### src/rtl/uart_pkg.sv
// Shared UART definitions: receiver FSM states and the frame geometry
// that the transmitter and receiver both use.
package uart_pkg;
  localparam int UART_OVERSAMPLE = 16;
  localparam int UART_DATA_BITS  = 8;

  typedef enum logic [1:0] {
    IDLE  = 2'd0,
    START = 2'd1,
    DATA  = 2'd2,
    STOP  = 2'd3
  } uart_rx_state_t;
endpackage

### src/rtl/uart_receiver_if.sv
// Receiver-side signal bundle: serial line, oversample tick, unload request
// and the holding-register status seen by the bus side.
interface uart_receiver_if
  import uart_pkg::*;
#(
  parameter int DATA_BITS = UART_DATA_BITS
) ();
  logic                 i_clk_en;
  logic                 i_rx;
  logic                 i_rx_en;
  logic                 i_uld_rx_data;
  logic [DATA_BITS-1:0] o_rx_data;
  logic                 o_rx_empty;
  logic                 o_rx_frame_err;
  logic                 o_rx_overrun;
  logic                 o_rx_busy;

  modport master (
    output i_clk_en, i_rx, i_rx_en, i_uld_rx_data,
    input  o_rx_data, o_rx_empty, o_rx_frame_err, o_rx_overrun, o_rx_busy
  );

  modport slave (
    input  i_clk_en, i_rx, i_rx_en, i_uld_rx_data,
    output o_rx_data, o_rx_empty, o_rx_frame_err, o_rx_overrun, o_rx_busy
  );
endinterface

### src/rtl/uart_sync2.sv
// Two-flop synchronizer for an asynchronous single-bit input; the reset
// value is a parameter so idle-high and idle-low lines can both use it.
module uart_sync2 #(
  parameter logic RST_VAL = 1'b1
) (
  input  logic clk,
  input  logic rst_n,
  input  logic d,
  output logic q
);
  logic meta;

  always_ff @(posedge clk or negedge rst_n) begin
    if (!rst_n) begin
      meta <= RST_VAL;
      q    <= RST_VAL;
    end else begin
      meta <= d;
      q    <= meta;
    end
  end
endmodule

### src/rtl/uart_receiver.sv
// 8N1 UART receive engine: 16x oversampled start/data/stop sampling into a
// single-entry holding register with sticky overrun and framing-error flags.
module uart_receiver
  import uart_pkg::*;
#(
  parameter int OVERSAMPLE = UART_OVERSAMPLE,
  parameter int DATA_BITS  = UART_DATA_BITS
) (
  input  logic            i_sys_clk,
  input  logic            i_rst_n,
  uart_receiver_if.slave  rx_if
);
  localparam int CW = $clog2(OVERSAMPLE);
  localparam int BW = $clog2(DATA_BITS + 1);

  uart_rx_state_t       state;
  logic [CW-1:0]        cnt;
  logic [BW-1:0]        bit_idx;
  logic [DATA_BITS-1:0] shreg;
  logic                 rx_s, rx_prev, busy;
  logic [DATA_BITS-1:0] data;
  logic                 empty, frame_err, overrun;

  uart_sync2 #(.RST_VAL(1'b1)) u_sync (
    .clk   (i_sys_clk),
    .rst_n (i_rst_n),
    .d     (rx_if.i_rx),
    .q     (rx_s)
  );

  logic half_bit, full_bit, stop_tick, frame_ok, frame_bad, unload;
  assign half_bit  = (cnt == CW'(OVERSAMPLE/2 - 1));
  assign full_bit  = (cnt == CW'(OVERSAMPLE - 1));
  assign stop_tick = rx_if.i_clk_en && rx_if.i_rx_en && (state == STOP) && full_bit;
  assign frame_ok  = stop_tick && rx_s;
  assign frame_bad = stop_tick && !rx_s;
  assign unload    = rx_if.i_uld_rx_data && !empty;

  // rx_prev tracks the line on every tick, not just in IDLE, so a line that
  // stays low past a bad stop bit cannot fake a fresh falling edge.
  always_ff @(posedge i_sys_clk or negedge i_rst_n) begin
    if (!i_rst_n) begin
      state   <= IDLE;
      cnt     <= '0;
      bit_idx <= '0;
      shreg   <= '0;
      rx_prev <= 1'b1;
      busy    <= 1'b0;
    end else if (rx_if.i_clk_en) begin
      rx_prev <= rx_s;
      if (!rx_if.i_rx_en) begin
        state   <= IDLE;
        cnt     <= '0;
        bit_idx <= '0;
        busy    <= 1'b0;
      end else begin
        case (state)
          IDLE: begin
            if (rx_prev && !rx_s) begin
              state <= START;
              cnt   <= '0;
              busy  <= 1'b1;
            end
          end
          START: begin
            if (half_bit) begin
              cnt     <= '0;
              bit_idx <= '0;
              state   <= rx_s ? IDLE : DATA;
              busy    <= !rx_s;
            end else begin
              cnt <= cnt + CW'(1);
            end
          end
          DATA: begin
            if (full_bit) begin
              cnt   <= '0;
              shreg <= {rx_s, shreg[DATA_BITS-1:1]};
              if (bit_idx == BW'(DATA_BITS - 1)) begin
                state   <= STOP;
                bit_idx <= '0;
              end else begin
                bit_idx <= bit_idx + BW'(1);
              end
            end else begin
              cnt <= cnt + CW'(1);
            end
          end
          STOP: begin
            if (full_bit) begin
              state <= IDLE;
              cnt   <= '0;
              busy  <= 1'b0;
            end else begin
              cnt <= cnt + CW'(1);
            end
          end
          default: begin
            state <= IDLE;
            cnt   <= '0;
            busy  <= 1'b0;
          end
        endcase
      end
    end
  end

  // Holding register runs every cycle so unload never waits for a tick;
  // a flag raised in the unload cycle takes priority over the clear.
  always_ff @(posedge i_sys_clk or negedge i_rst_n) begin
    if (!i_rst_n) begin
      data      <= '0;
      empty     <= 1'b1;
      frame_err <= 1'b0;
      overrun   <= 1'b0;
    end else begin
      if (frame_ok && (empty || unload)) begin
        data  <= shreg;
        empty <= 1'b0;
      end else if (unload) begin
        empty <= 1'b1;
      end

      if (frame_bad)   frame_err <= 1'b1;
      else if (unload) frame_err <= 1'b0;

      if (frame_ok && !empty && !unload) overrun <= 1'b1;
      else if (unload)                   overrun <= 1'b0;
    end
  end

  assign rx_if.o_rx_data      = data;
  assign rx_if.o_rx_empty     = empty;
  assign rx_if.o_rx_frame_err = frame_err;
  assign rx_if.o_rx_overrun   = overrun;
  assign rx_if.o_rx_busy      = busy;
endmodule

### src/flat_wrapper.sv
// flat-port wrapper written by rule: the top's interface ports become plain ports
module uart_receiver_flat import uart_pkg::*;
#(
  parameter int OVERSAMPLE = UART_OVERSAMPLE,
  parameter int DATA_BITS  = UART_DATA_BITS
)
  (i_sys_clk, i_rst_n, rx_if_i_clk_en, rx_if_i_rx, rx_if_i_rx_en, rx_if_i_uld_rx_data, rx_if_o_rx_data, rx_if_o_rx_empty, rx_if_o_rx_frame_err, rx_if_o_rx_overrun, rx_if_o_rx_busy);
  uart_receiver_if #(.DATA_BITS(DATA_BITS)) rx_if_i ();
  input  logic i_sys_clk;
  input  logic i_rst_n;
  input wire logic [$bits(rx_if_i.i_clk_en)-1:0] rx_if_i_clk_en;
  input wire logic [$bits(rx_if_i.i_rx)-1:0] rx_if_i_rx;
  input wire logic [$bits(rx_if_i.i_rx_en)-1:0] rx_if_i_rx_en;
  input wire logic [$bits(rx_if_i.i_uld_rx_data)-1:0] rx_if_i_uld_rx_data;
  output wire logic [$bits(rx_if_i.o_rx_data)-1:0] rx_if_o_rx_data;
  output wire logic [$bits(rx_if_i.o_rx_empty)-1:0] rx_if_o_rx_empty;
  output wire logic [$bits(rx_if_i.o_rx_frame_err)-1:0] rx_if_o_rx_frame_err;
  output wire logic [$bits(rx_if_i.o_rx_overrun)-1:0] rx_if_o_rx_overrun;
  output wire logic [$bits(rx_if_i.o_rx_busy)-1:0] rx_if_o_rx_busy;
  assign rx_if_i.i_clk_en = rx_if_i_clk_en;
  assign rx_if_i.i_rx = rx_if_i_rx;
  assign rx_if_i.i_rx_en = rx_if_i_rx_en;
  assign rx_if_i.i_uld_rx_data = rx_if_i_uld_rx_data;
  assign rx_if_o_rx_data = rx_if_i.o_rx_data;
  assign rx_if_o_rx_empty = rx_if_i.o_rx_empty;
  assign rx_if_o_rx_frame_err = rx_if_i.o_rx_frame_err;
  assign rx_if_o_rx_overrun = rx_if_i.o_rx_overrun;
  assign rx_if_o_rx_busy = rx_if_i.o_rx_busy;
  uart_receiver #(.OVERSAMPLE(OVERSAMPLE), .DATA_BITS(DATA_BITS)) u_core (.i_sys_clk(i_sys_clk), .i_rst_n(i_rst_n), .rx_if(rx_if_i));
endmodule
### config.mk
export PLATFORM = asap7
export DESIGN_NAME = uart_receiver_flat
export DESIGN_NICKNAME = d
export VERILOG_FILES = /design/src/rtl/uart_pkg.sv /design/src/rtl/uart_receiver_if.sv /design/src/rtl/uart_sync2.sv /design/src/rtl/uart_receiver.sv /design/src/flat_wrapper.sv
export SDC_FILE = /design/constraint.sdc
export NUM_CORES = 1
export LEC_CHECK = 0
export BUFFER_PORTS_ARGS = -buffer_cell BUFx2_ASAP7_75t_R
export CAP_MARGIN = 10
export CORE_ASPECT_RATIO = 0.6
export CORE_MARGIN = 1
export CORE_UTILIZATION = 43
export CORNER = BC
export CTS_CLUSTER_DIAMETER = 50
export CTS_CLUSTER_SIZE = 8
export DETAILED_ROUTE_END_ITERATION = 8
export PLACE_DENSITY = 0.6
export SLEW_MARGIN = 10
export SYNTH_ARGS = -nofsm -noshare
export SYNTH_HDL_FRONTEND = slang
export SYNTH_SLANG_ARGS = --single-unit
### constraint.sdc
# times in ps, capacitances in fF
create_clock -name i_sys_clk -period 248 [get_ports i_sys_clk]
set_clock_uncertainty 20 [all_clocks]
set_input_delay 24.8 -clock i_sys_clk [delete_from_list [all_inputs] [get_ports i_sys_clk]]
set_output_delay 24.8 -clock i_sys_clk [all_outputs]
set_load 2 [all_outputs]
### asap7_excerpts/config.mk
# From asap7/config.mk (excerpt)
# The design's config.mk overrides what is set with ?=.
export DONT_USE_CELLS          = *x1p*_ASAP7* *xp*_ASAP7*
export DONT_USE_CELLS          += SDF* ICG*
export IO_PLACER_H             ?= M4
export IO_PLACER_V             ?= M5
export MIN_ROUTING_LAYER       ?= M2
export MIN_CLK_ROUTING_LAYER   ?= M4
export MAX_ROUTING_LAYER       ?= M7
### asap7_excerpts/tech.lef
# From asap7/lef/asap7_tech_1x_201209.lef (excerpt)
LAYER M1
  TYPE ROUTING ;
  DIRECTION VERTICAL ;
  PITCH 0.036 ;
  WIDTH 0.018 ;
END M1
LAYER M2
  TYPE ROUTING ;
  DIRECTION HORIZONTAL ;
  WIDTH 0.018 ;
  PITCH 0.045 0.036 ;
END M2
LAYER M3
  TYPE ROUTING ;
  DIRECTION VERTICAL ;
  PITCH 0.036 ;
  WIDTH 0.018 ;
END M3
LAYER M4
  TYPE ROUTING ;
  DIRECTION HORIZONTAL ;
  PITCH 0.048 ;
  WIDTH 0.024 ;
END M4
LAYER M5
  TYPE ROUTING ;
  DIRECTION VERTICAL ;
  PITCH 0.048 ;
  WIDTH 0.024 ;
END M5
LAYER M6
  TYPE ROUTING ;
  DIRECTION HORIZONTAL ;
  PITCH 0.064 ;
  WIDTH 0.032 ;
END M6
LAYER M7
  TYPE ROUTING ;
  DIRECTION VERTICAL ;
  PITCH 0.064 ;
  WIDTH 0.032 ;
  TYPE ROUTING ;
  DIRECTION VERTICAL ;
END M7
# From asap7/lef/asap7sc7p5t_28_R_1x_220121a.lef (excerpt)
SITE asap7sc7p5t
  CLASS CORE ;
  SIZE 0.054 BY 0.270 ;
END asap7sc7p5t
### asap7_excerpts/setRC.tcl
# From asap7/setRC.tcl (excerpt)
# Resistance in kohm and capacitance in fF, per um of wire. Final timing uses extracted values instead.
set_layer_rc -layer M2 -resistance 4.62311E-02 -capacitance 1.84542E-01
set_layer_rc -layer M3 -resistance 3.63251E-02 -capacitance 1.53955E-01
set_layer_rc -layer M4 -resistance 2.03083E-02 -capacitance 1.89434E-01
set_layer_rc -layer M5 -resistance 1.93005E-02 -capacitance 1.71593E-01
set_layer_rc -layer M6 -resistance 1.18619E-02 -capacitance 1.76146E-01
set_layer_rc -layer M7 -resistance 1.25311E-02 -capacitance 1.47030E-01
set_wire_rc -signal -resistance 3.23151E-02 -capacitance 1.73323E-01
set_wire_rc -clock -resistance 5.13971E-02 -capacitance 1.44549E-01
### asap7_excerpts/cells.lib
/* An excerpt, not the whole library; the values are those that the flow read. Cells: for some kinds
   of gate, the type with the most instances after synthesis. It also covers part of the worst setup
   path after synthesis. Delay tables are given for some arcs of that path, cut to the rows and
   columns near its slews and loads. Of an arc's conditions, only those that set its delay on the
   path are kept. All files have the units and conditions of the first. Everything else is left out.
   */
/* asap7/lib/NLDM/asap7sc7p5t_AO_RVT_FF_nldm_211120.lib.gz */
library (asap7sc7p5t_AO_RVT_FF_nldm_211120) {
  delay_model : table_lookup;
  capacitive_load_unit (1,ff);
  leakage_power_unit : "1pW";
  time_unit : "1ps";
  voltage_unit : "1V";
  input_threshold_pct_fall : 50;
  input_threshold_pct_rise : 50;
  nom_temperature : 0;
  nom_voltage : 0.77;
  output_threshold_pct_fall : 50;
  output_threshold_pct_rise : 50;
  slew_lower_threshold_pct_fall : 10;
  slew_lower_threshold_pct_rise : 10;
  slew_upper_threshold_pct_fall : 90;
  slew_upper_threshold_pct_rise : 90;
  operating_conditions (PVT_0P77V_0C) {
    process : 1;
    temperature : 0;
    voltage : 0.77;
  }
  lu_table_template (delay_template_7x7_x1) {
    variable_1 : input_net_transition;
    variable_2 : total_output_net_capacitance;
  }
  cell (AOI21x1_ASAP7_75t_R) {
    area : 0.11664;
    leakage_power () {
      value : 80.7926;
    }
    pin (Y) {
      direction : output;
      function : "(!A1 * !B) + (!A2 * !B)";
      timing () {
        related_pin : "B";
        timing_sense : negative_unate;
        timing_type : combinational;
        when : "(A1 * !A2)";
        cell_rise (delay_template_7x7_x1) {
          index_1 ("5, 10");
          index_2 ("0.36, 0.72, 1.44");
          values ( \
            "6.58224, 7.57425, 9.47029", \
            "8.05003, 9.04459, 10.9626" \
          );
        }
      }
    }
    pin (A1) {
      direction : input;
      capacitance : 1.23979;
      rise_capacitance : 1.22328;
      fall_capacitance : 1.23979;
    }
    pin (A2) {
      direction : input;
      capacitance : 1.08977;
      rise_capacitance : 1.08884;
      fall_capacitance : 1.08977;
    }
    pin (B) {
      direction : input;
      capacitance : 1.24162;
      rise_capacitance : 1.24162;
      fall_capacitance : 1.23913;
    }
  }
}
/* asap7/lib/NLDM/asap7sc7p5t_INVBUF_RVT_FF_nldm_220122.lib.gz */
library (asap7sc7p5t_INVBUF_RVT_FF_nldm_211120) {
  cell (INVx1_ASAP7_75t_R) {
    area : 0.04374;
    leakage_power () {
      value : 32.6162;
    }
    pin (Y) {
      direction : output;
      function : "!A";
    }
    pin (A) {
      direction : input;
      capacitance : 0.683716;
      rise_capacitance : 0.683678;
      fall_capacitance : 0.683716;
    }
  }
}
/* asap7/lib/NLDM/asap7sc7p5t_SIMPLE_RVT_FF_nldm_211120.lib.gz */
library (asap7sc7p5t_SIMPLE_RVT_FF_nldm_250407) {
  lu_table_template (delay_template_7x7) {
    variable_1 : input_net_transition;
    variable_2 : total_output_net_capacitance;
  }
  cell (AND2x2_ASAP7_75t_R) {
    area : 0.08748;
    cell_leakage_power : 91.3895;
    leakage_power () {
      value : 91.3895;
    }
    pin (Y) {
      direction : output;
      function : "(A * B)";
      timing () {
        related_pin : "B";
        timing_sense : positive_unate;
        timing_type : combinational;
        cell_fall (delay_template_7x7) {
          index_1 ("10, 20");
          index_2 ("1.44, 2.88");
          values ( \
            "15.5715, 17.8149", \
            "18.7696, 20.9977" \
          );
        }
      }
    }
    pin (A) {
      direction : input;
      capacitance : 0.565527;
      rise_capacitance : 0.565527;
      fall_capacitance : 0.554236;
    }
    pin (B) {
      direction : input;
      capacitance : 0.577011;
      rise_capacitance : 0.576139;
      fall_capacitance : 0.577011;
    }
  }
  cell (NAND2x1_ASAP7_75t_R) {
    area : 0.08748;
    cell_leakage_power : 73.0228;
    leakage_power () {
      value : 73.0228;
    }
    pin (Y) {
      direction : output;
      function : "(!A) + (!B)";
    }
    pin (A) {
      direction : input;
      capacitance : 1.07898;
      rise_capacitance : 1.07898;
      fall_capacitance : 1.04531;
    }
    pin (B) {
      direction : input;
      capacitance : 1.08055;
      rise_capacitance : 1.07894;
      fall_capacitance : 1.08055;
    }
  }
  cell (OR3x2_ASAP7_75t_R) {
    area : 0.10206;
    pin (Y) {
      direction : output;
      function : "(A) + (B) + (C)";
      timing () {
        related_pin : "C";
        timing_sense : positive_unate;
        timing_type : combinational;
        cell_fall (delay_template_7x7) {
          index_1 ("10, 20, 40");
          index_2 ("1.44, 2.88, 5.76");
          values ( \
            "25.3237, 28.2422, 32.9567", \
            "27.023, 29.9376, 34.6591", \
            "29.9781, 32.9546, 37.7433" \
          );
        }
      }
    }
    pin (A) {
      direction : input;
      capacitance : 0.654571;
      rise_capacitance : 0.654571;
      fall_capacitance : 0.653536;
    }
    pin (B) {
      direction : input;
      capacitance : 0.613134;
      rise_capacitance : 0.601292;
      fall_capacitance : 0.613134;
    }
    pin (C) {
      direction : input;
      capacitance : 0.643408;
      rise_capacitance : 0.630368;
      fall_capacitance : 0.643408;
    }
  }
  cell (OR4x1_ASAP7_75t_R) {
    area : 0.10206;
    pin (Y) {
      direction : output;
      function : "(A) + (B) + (C) + (D)";
      timing () {
        related_pin : "D";
        timing_sense : positive_unate;
        timing_type : combinational;
        cell_fall (delay_template_7x7) {
          index_1 ("20, 40");
          index_2 ("1.44, 2.88, 5.76");
          values ( \
            "30.6621, 35.3639, 43.2724", \
            "33.0999, 37.8695, 45.8455" \
          );
        }
      }
    }
    pin (A) {
      direction : input;
      capacitance : 0.65693;
      rise_capacitance : 0.65693;
      fall_capacitance : 0.65538;
    }
    pin (B) {
      direction : input;
      capacitance : 0.613645;
      rise_capacitance : 0.602144;
      fall_capacitance : 0.613645;
    }
    pin (C) {
      direction : input;
      capacitance : 0.612334;
      rise_capacitance : 0.599666;
      fall_capacitance : 0.612334;
    }
    pin (D) {
      direction : input;
      capacitance : 0.630443;
      rise_capacitance : 0.61667;
      fall_capacitance : 0.630443;
    }
  }
  cell (OR5x1_ASAP7_75t_R) {
    area : 0.11664;
    pin (Y) {
      direction : output;
      function : "(A) + (B) + (C) + (D) + (E)";
      timing () {
        related_pin : "E";
        timing_sense : positive_unate;
        timing_type : combinational;
        cell_fall (delay_template_7x7) {
          index_1 ("10, 20");
          index_2 ("0.72, 1.44, 2.88");
          values ( \
            "32.3439, 35.5111, 40.6736", \
            "33.7983, 36.968, 42.1233" \
          );
        }
      }
    }
    pin (A) {
      direction : input;
      capacitance : 0.56734;
      rise_capacitance : 0.56734;
      fall_capacitance : 0.565436;
    }
    pin (B) {
      direction : input;
      capacitance : 0.522478;
      rise_capacitance : 0.511084;
      fall_capacitance : 0.522478;
    }
    pin (C) {
      direction : input;
      capacitance : 0.520474;
      rise_capacitance : 0.508527;
      fall_capacitance : 0.520474;
    }
    pin (D) {
      direction : input;
      capacitance : 0.52088;
      rise_capacitance : 0.508005;
      fall_capacitance : 0.52088;
    }
    pin (E) {
      direction : input;
      capacitance : 0.561649;
      rise_capacitance : 0.547954;
      fall_capacitance : 0.561649;
    }
  }
}
/* asap7/lib/NLDM/asap7sc7p5t_SEQ_RVT_FF_nldm_220123.lib */
library (asap7sc7p5t_SEQ_RVT_FF_nldm_220123) {
  lu_table_template (delay_template_7x7) {
    variable_1 : input_net_transition;
    variable_2 : total_output_net_capacitance;
  }
  cell (DFFASRHQNx1_ASAP7_75t_R) {
    area : 0.37908;
    leakage_power () {
      value : 190.671;
    }
    pin (QN) {
      direction : output;
      function : "IQN";
      timing () {
        related_pin : "CLK";
        timing_sense : non_unate;
        timing_type : rising_edge;
        cell_fall (delay_template_7x7) {
          index_1 ("5, 10, 20");
          index_2 ("2.88, 5.76, 11.52");
          values ( \
            "46.7566, 56.3899, 71.9257", \
            "48.2945, 57.9249, 73.4601", \
            "51.0991, 60.73, 76.2625" \
          );
        }
      }
    }
    pin (CLK) {
      direction : input;
      capacitance : 0.503152;
      rise_capacitance : 0.503152;
      fall_capacitance : 0.502958;
    }
    pin (D) {
      direction : input;
      capacitance : 0.623429;
      rise_capacitance : 0.623429;
      fall_capacitance : 0.620511;
    }
    pin (RESETN) {
      direction : input;
      capacitance : 0.802909;
      rise_capacitance : 0.802909;
      fall_capacitance : 0.800303;
    }
    pin (SETN) {
      direction : input;
      capacitance : 1.16446;
      rise_capacitance : 1.16211;
      fall_capacitance : 1.16446;
    }
    ff (IQN,IQNN) {
      clear : "!SETN";
      clocked_on : "CLK";
      next_state : "!D";
      preset : "!RESETN";
    }
  }
}
Yosys cells after proc, flatten, opt, wreduce, memory -nomap -nowiden
Cells that the tools add are included.
- add/sub/neg operators: 2
- multiply operators: 0
- divide/modulo/power cells: 0
- $lt $le $gt $ge: 0
- equal/unequal tests: 13
- shifts and indexed selects: 0
- muxes and demuxes: 28
- bitwise logic cells: 0
- reductions and logical operators: 24
- operator list (kind ; count):
    $mux W4 ; 8
    $ne A3 B2 Y1 const B ; 5
    $mux W2 ; 7
    $pmux W4 S3 ; 1
    $logic_and A1 B1 Y1 ; 10
    $mux W1 ; 9
    $add A4 B1 Y4 const B ; 2
    $eq A4 B3 Y1 const B ; 2
    $pmux W2 S4 ; 1
    $pmux W4 S2 ; 1
    $reduce_and A4 Y1 ; 2
    $reduce_and A6 Y1 ; 1
    $reduce_bool A2 Y1 ; 3
    $reduce_and A5 Y1 ; 1
    $eq A2 B2 Y1 const B ; 2
    $eq A4 B4 Y1 const B ; 1
    $ne A4 B1 Y1 const B ; 1
    $logic_not A1 Y1 ; 3
    $ne A3 B1 Y1 const B ; 1
    $pmux W1 S3 ; 1
    $eq A2 B1 Y1 const B ; 1
    $logic_not A2 Y1 ; 1
    $reduce_and A2 Y1 ; 1
    $reduce_or A2 Y1 ; 1
    $logic_or A1 B1 Y1 ; 1
- bits in registers: 33
- bits in latches: 0
- bits in writable memories: 0
- ROM bits: 0
- bits of input ports: 6
- logic and storage cells: 79
- memories: 0

Depth between registers and ports, before layout
- depth after elaboration: 7
- mapped depth: 7
- depth with buffers taken out: 5

Hierarchy
From an unflattened synthesis, not the netlist that was laid out.
- cell total of the unflattened synthesis: 168
- area total of the unflattened synthesis: 24.407 um^2
- modules (own cells, without submodules) (module ; times used ; cells an instance ; area an instance (um^2)):
    uart_receiver ; 1 ; 163 ; 23.459
    uart_sync2 ; 1 ; 5 ; 0.948

Least setup slack after synthesis
OpenSTA, ideal clock, no wires.
- kind: register to register
- start point: register u_core.cnt[2]
- end point: register u_core.data[7], in the netlist u_core.rx_if.o_rx_data[7]
- setup time: 15.1 ps
- arrival: 185.8 ps
- data required time: 212.9 ps
- slack: 27.1 ps
- stages on the path, launching flop included: 6
- clock period less this slack: 220.9 ps
- cells stage by stage: DFFASRHQNx1 -> OR4x1 -> OR5x1 -> OR3x2 -> AND2x2 -> AOI21x1
- word-level cells in the longest chain between the ends: 4
- ends and longest elaborated chain (element ; line ; text):
    start: declaration ; uart_receiver.sv:17 ; logic [CW-1:0] cnt;
    start signal: assignment ; uart_receiver.sv:72 ; cnt <= cnt + CW'(1);
    start signal: assignment ; uart_receiver.sv:86 ; cnt <= cnt + CW'(1);
    start signal: assignment ; uart_receiver.sv:95 ; cnt <= cnt + CW'(1);
    $eq A4 B4 Y1 ; uart_receiver.sv:33 ; assign full_bit = (cnt == CW'(OVERSAMPLE - 1));
    $logic_and A1 B1 Y1 ; uart_receiver.sv:34 ; assign stop_tick = rx_if.i_clk_en && rx_if.i_rx_en && (state == STOP) && full_bit;
    $logic_and A1 B1 Y1 ; uart_receiver.sv:35 ; assign frame_ok = stop_tick && rx_s;
    $logic_and A1 B1 Y1 ; uart_receiver.sv:117 ; if (frame_ok && (empty || unload)) begin
    end signal: assignment ; uart_receiver.sv:118 ; data <= shreg;
    end: declaration ; uart_receiver.sv:21 ; logic [DATA_BITS-1:0] data;
No other way between the ends.
A chain may end at the register's enable or synchronous reset.

Final worst setup path
Ends and elaborated chain as after synthesis.

The excerpt's cells in the synthesized netlist
- instances and area (library cell ; count ; area (um^2)):
    DFFASRHQNx1 ; 33 ; 12.510
    INVx1 ; 27 ; 1.181
    AND2x2 ; 21 ; 1.837
    AOI21x1 ; 17 ; 1.983
    NAND2x1 ; 10 ; 0.875
    OR5x1 ; 1 ; 0.117
    OR3x2 ; 1 ; 0.102
    OR4x1 ; 1 ; 0.102
    other types (22) ; 61 ; 6.080
    total ; 172 ; 24.786

Cell delays on the worst setup path before layout
OpenSTA, ideal clock, no wires.
- kind: register to register
- clock arrival at the launching flip-flop: 0.0 ps
- arcs (library cell ; pins ; transitions ; slew at the input (ps) ; load capacitance (fF) ; arc delay (ps) ; output arrival (ps)):
    DFFASRHQNx1 ; CLK->QN ; rise->fall ; 0.0 ; 4.80 ; 51.7 ; 51.7
    OR4x1 ; D->Y ; fall->fall ; 35.9 ; 1.79 ; 33.8 ; 85.4
    OR5x1 ; E->Y ; fall->fall ; 15.8 ; 2.82 ; 41.3 ; 126.7
    OR3x2 ; C->Y ; fall->fall ; 22.3 ; 4.62 ; 33.1 ; 159.9
    AND2x2 ; B->Y ; fall->fall ; 18.7 ; 1.24 ; 18.0 ; 177.9
    AOI21x1 ; B->Y ; fall->rise ; 7.0 ; 0.62 ; 7.9 ; 185.8
- arrival: 185.8 ps
- data required time: 212.9 ps
- slack: 27.1 ps

==> flow_summary_export.csv <==
group,metric,value,unit
run_status,status,"complete, no violations",
sta,period_share,90.0,%
cts,clock_latency,38,ps
cts,clock_sinks,33,
sta,worst_slew_pin_slew,98.1,ps
cts,h-tree-depth,2,
power,clkPwrFrac,30.3,%
cts,cts_tree,"done",
final_layout,drive_gt1_share,31.4,%
cts,cts_max_path_buffers,2,
critical_path,crit_type,"register to register",
drt,routed_via_density,6.17,
grt,grt_use_total,6.68,%
synth,ys_warn_count,1,
sta,setup_viol,0,
power,ir_drop,0.00636,V
cts,cts.clk_slew.worst_paths,21,ps
floorplan,die_y,7.88,microns
sta,finalMaxSlewViolations,0,
sta,fmax,4480,MHz
grt,grt_pass1_wl,760,microns
sta,layout_min_cycle_time,223,ps
floorplan,core_area,55.4,sq um
drt,m3_length,194,microns
cts,cts_resized,0,
run,drv_cap,0,
drt,vias,1734,
final_layout,layout.cells.non_filler,281,
critical_path,startpoint_type,"register",
drt,wl_per_cell,1.62,microns
floorplan,num_rows,21,
cts,root_buffer,"BUFx2",
worst_hold_path,hp-class,"primary input to register",
drt,drt-total-wl,455,microns
grt,grt_pass1_vias,1592,
sta,rsz0062_at_grt,"no",
critical_path,arrival,228,ps
synth,synth_area,24.8,sq um
final_layout,fillers,315,
final_layout,area_growth,22.1,%
placement,dpl_cell_area,28.4,sq um
floorplan,start_util,44.7,%
synth,ys_seq_area_share,50.5,%
cts,hold_buffers,13,
placement,finalWeightedCongestion,0.550,
sta,setup_total_negative_slack,0,ps
synth,synth_area_per_cell,0.144,sq um
final_layout,fin_nets,244,
drt,drt_iter0_drc,20,
placement,dpl.hpwl,337,microns
synth,synth_top_area_cell,"DFFASRHQNx1",
sta,hold_viol,0,
final_layout,fin_area,30.3,sq um
floorplan,die_w,11.8,microns
sta,relSlewSlack,69.4,%
synth,ys_types,30,
synth,synth_cells,172,
grt,grt_max_degree,30,
synth,synth_area_leaders,"DFFASRHQNx1 50%, AOI21x1 8.0%, AND2x2 7.4%",
drt,m2_length,201,microns
floorplan,ios,18,
placement,dp.cells,260,
floorplan,die_area,93.0,sq um
cts,cts_setup_buffers,0,
cts,cts_buffers,5,
drt,drt_first_pass_iters,4,
placement,port_buffers,17,
critical_path,path_max_fanout,8,
drt,wl_m4,46,microns
grt,overflow,0,
drt,drc,0,
power,power.switching,0.174,mW
synth,yosys.area.top_type_share,50.5,%
power,sw_frac_of_total,34.4,%
final_layout,utilization,54.6,%
power,internal_power,0.332,mW
drt,antenna_left,0,
power,p_per_area,16700,nW/um^2
power,pwr-share-seq,43.2,%
synth,yosys_register_bits,33,
critical_path,cp-end-kind,"register",
final_layout,antenna_cells,0,
critical_path,critical_path_required,253,ps
power,p_leak,16.3,nW
power,p_comb_share,26.5,%
[final timing paths]
path                                     from                         to  slack [ps]  cells after the start
max                             u_core.cnt[2]  u_core.rx_if.o_rx_data[7]          25                      5
min                             rx_if_i_rx_en              u_core.cnt[3]           3                      3
max reg2reg                     u_core.cnt[2]  u_core.rx_if.o_rx_data[7]          25                      5
min reg2reg                u_core.u_sync.meta            u_core.u_sync.q          12                      1
max in group asynchronous             i_rst_n            u_core.shreg[5]         158                      5
min in group asynchronous             i_rst_n    u_core.rx_if.o_rx_empty           8                      5
[state kept, by name (all words and copies together) (netlist names)]
| signal | cells |
|---|---|
| u_core.rx_if.o_rx_data | 8 |
| u_core.shreg | 8 |
| u_core.bit_idx | 4 |
| u_core.cnt | 4 |
| u_core.state | 2 |
| u_core.rx_if.o_rx_busy | 1 |
| u_core.rx_if.o_rx_empty | 1 |
| u_core.rx_if.o_rx_frame_err | 1 |
| u_core.rx_if.o_rx_overrun | 1 |
| u_core.rx_prev | 1 |
| u_core.u_sync.meta | 1 |
| u_core.u_sync.q | 1 |
[power by group through the flow]
stage / Clock [mW] / Sequential [mW] / Combinational [mW]
final: 0.153 / 0.218 / 0.134
after global routing: 0.162 / 0.220 / 0.140
after CTS: 0.155 / 0.218 / 0.133
after detailed placement: 0 / 0.223 / 0.129
after global placement: 0 / 0.223 / 0.127
after floorplan: 0 / 0.212 / 0.115
[layout make-up]
class,count,area (sq um),area share [%]
clock buffer,8,0.904,2.99
inverter,27,1.18,3.90
multi-input combinational,104,10.5,34.6
sequential,33,12.5,41.3
tap,42,1.22,4.05
tie,33,1.44,4.77
timing repair buffer,34,2.54,8.39
[routing by layer]
layer,track usage (%),up-vias,share of wire (%)
M1,-,664,-
M2,17.0,951,44
M3,11.3,103,43
M4,2.71,16,10
M5,2.19,0,2.6
M6,0,0,0
M7,0,-,0
[critical path, stage by stage (launching register included)]
cell	delay, ps
DFFASRHQNx1	47
OR4x1	34
OR5x1	43
OR3x2	36
AND2x2	20
AOI21x1	8
[logic make-up after synthesis]
kind of cell / share of synthesized area (%)
AOI/OAI and AO/OA: 19.1
xor gates and xnor gates: 0.647
buffers and inverters: 7.18
DFF: 50.5
other: 0.176
and+or+nand+nor: 22.5
[layout by cell type (no fill, tap or decap), types with 2 or more instances in the layout]
cell | netlist | layout
AND4x1 | 3 | 3
OAI21x1 | 6 | 6
TIEHIx1 | 1 | 33
BUFx12 | 0 | 2
AND3x1 | 5 | 5
NOR2x1 | 7 | 7
OR3x1 | 7 | 7
AOI21x1 | 17 | 17
AND2x2 | 21 | 21
DFFASRHQNx1 | 33 | 33
BUFx2 | 5 | 36
AO221x1 | 2 | 2
NAND2x1 | 10 | 10
AO21x1 | 7 | 7
OA21x2 | 5 | 5
BUFx3 | 1 | 4
AO32x1 | 2 | 2
INVx1 | 27 | 27
[synth_stat cells, drive strengths merged]
library cell and number:
DFFASRHQN 33, INV 27, AND2 21, AOI21 17, NAND2 10, OR3 9
AO21 7, BUF 7, NOR2 7, OAI21 6, AND3 5, OA21 5
AND4 4, AO221 2, AO32 2, OR4 2, AND5 1, AO22 1
AOI22 1, OA211 1, OR2 1, OR5 1, TIEHI 1, XOR2 1
[per-stage QoR]
stage                     hold slack (ps)  total power, mW  setup WS (ps)
after global placement               5.99            0.350           33.3
after detailed placement             6.11            0.352           29.9
after global routing                 1.00            0.522           21.5
final                                2.81            0.506           24.7
after CTS                            1.24            0.507           26.9
after floorplan                     -21.0            0.327           27.1
Note: power is estimated with default switching activity, not from simulation.
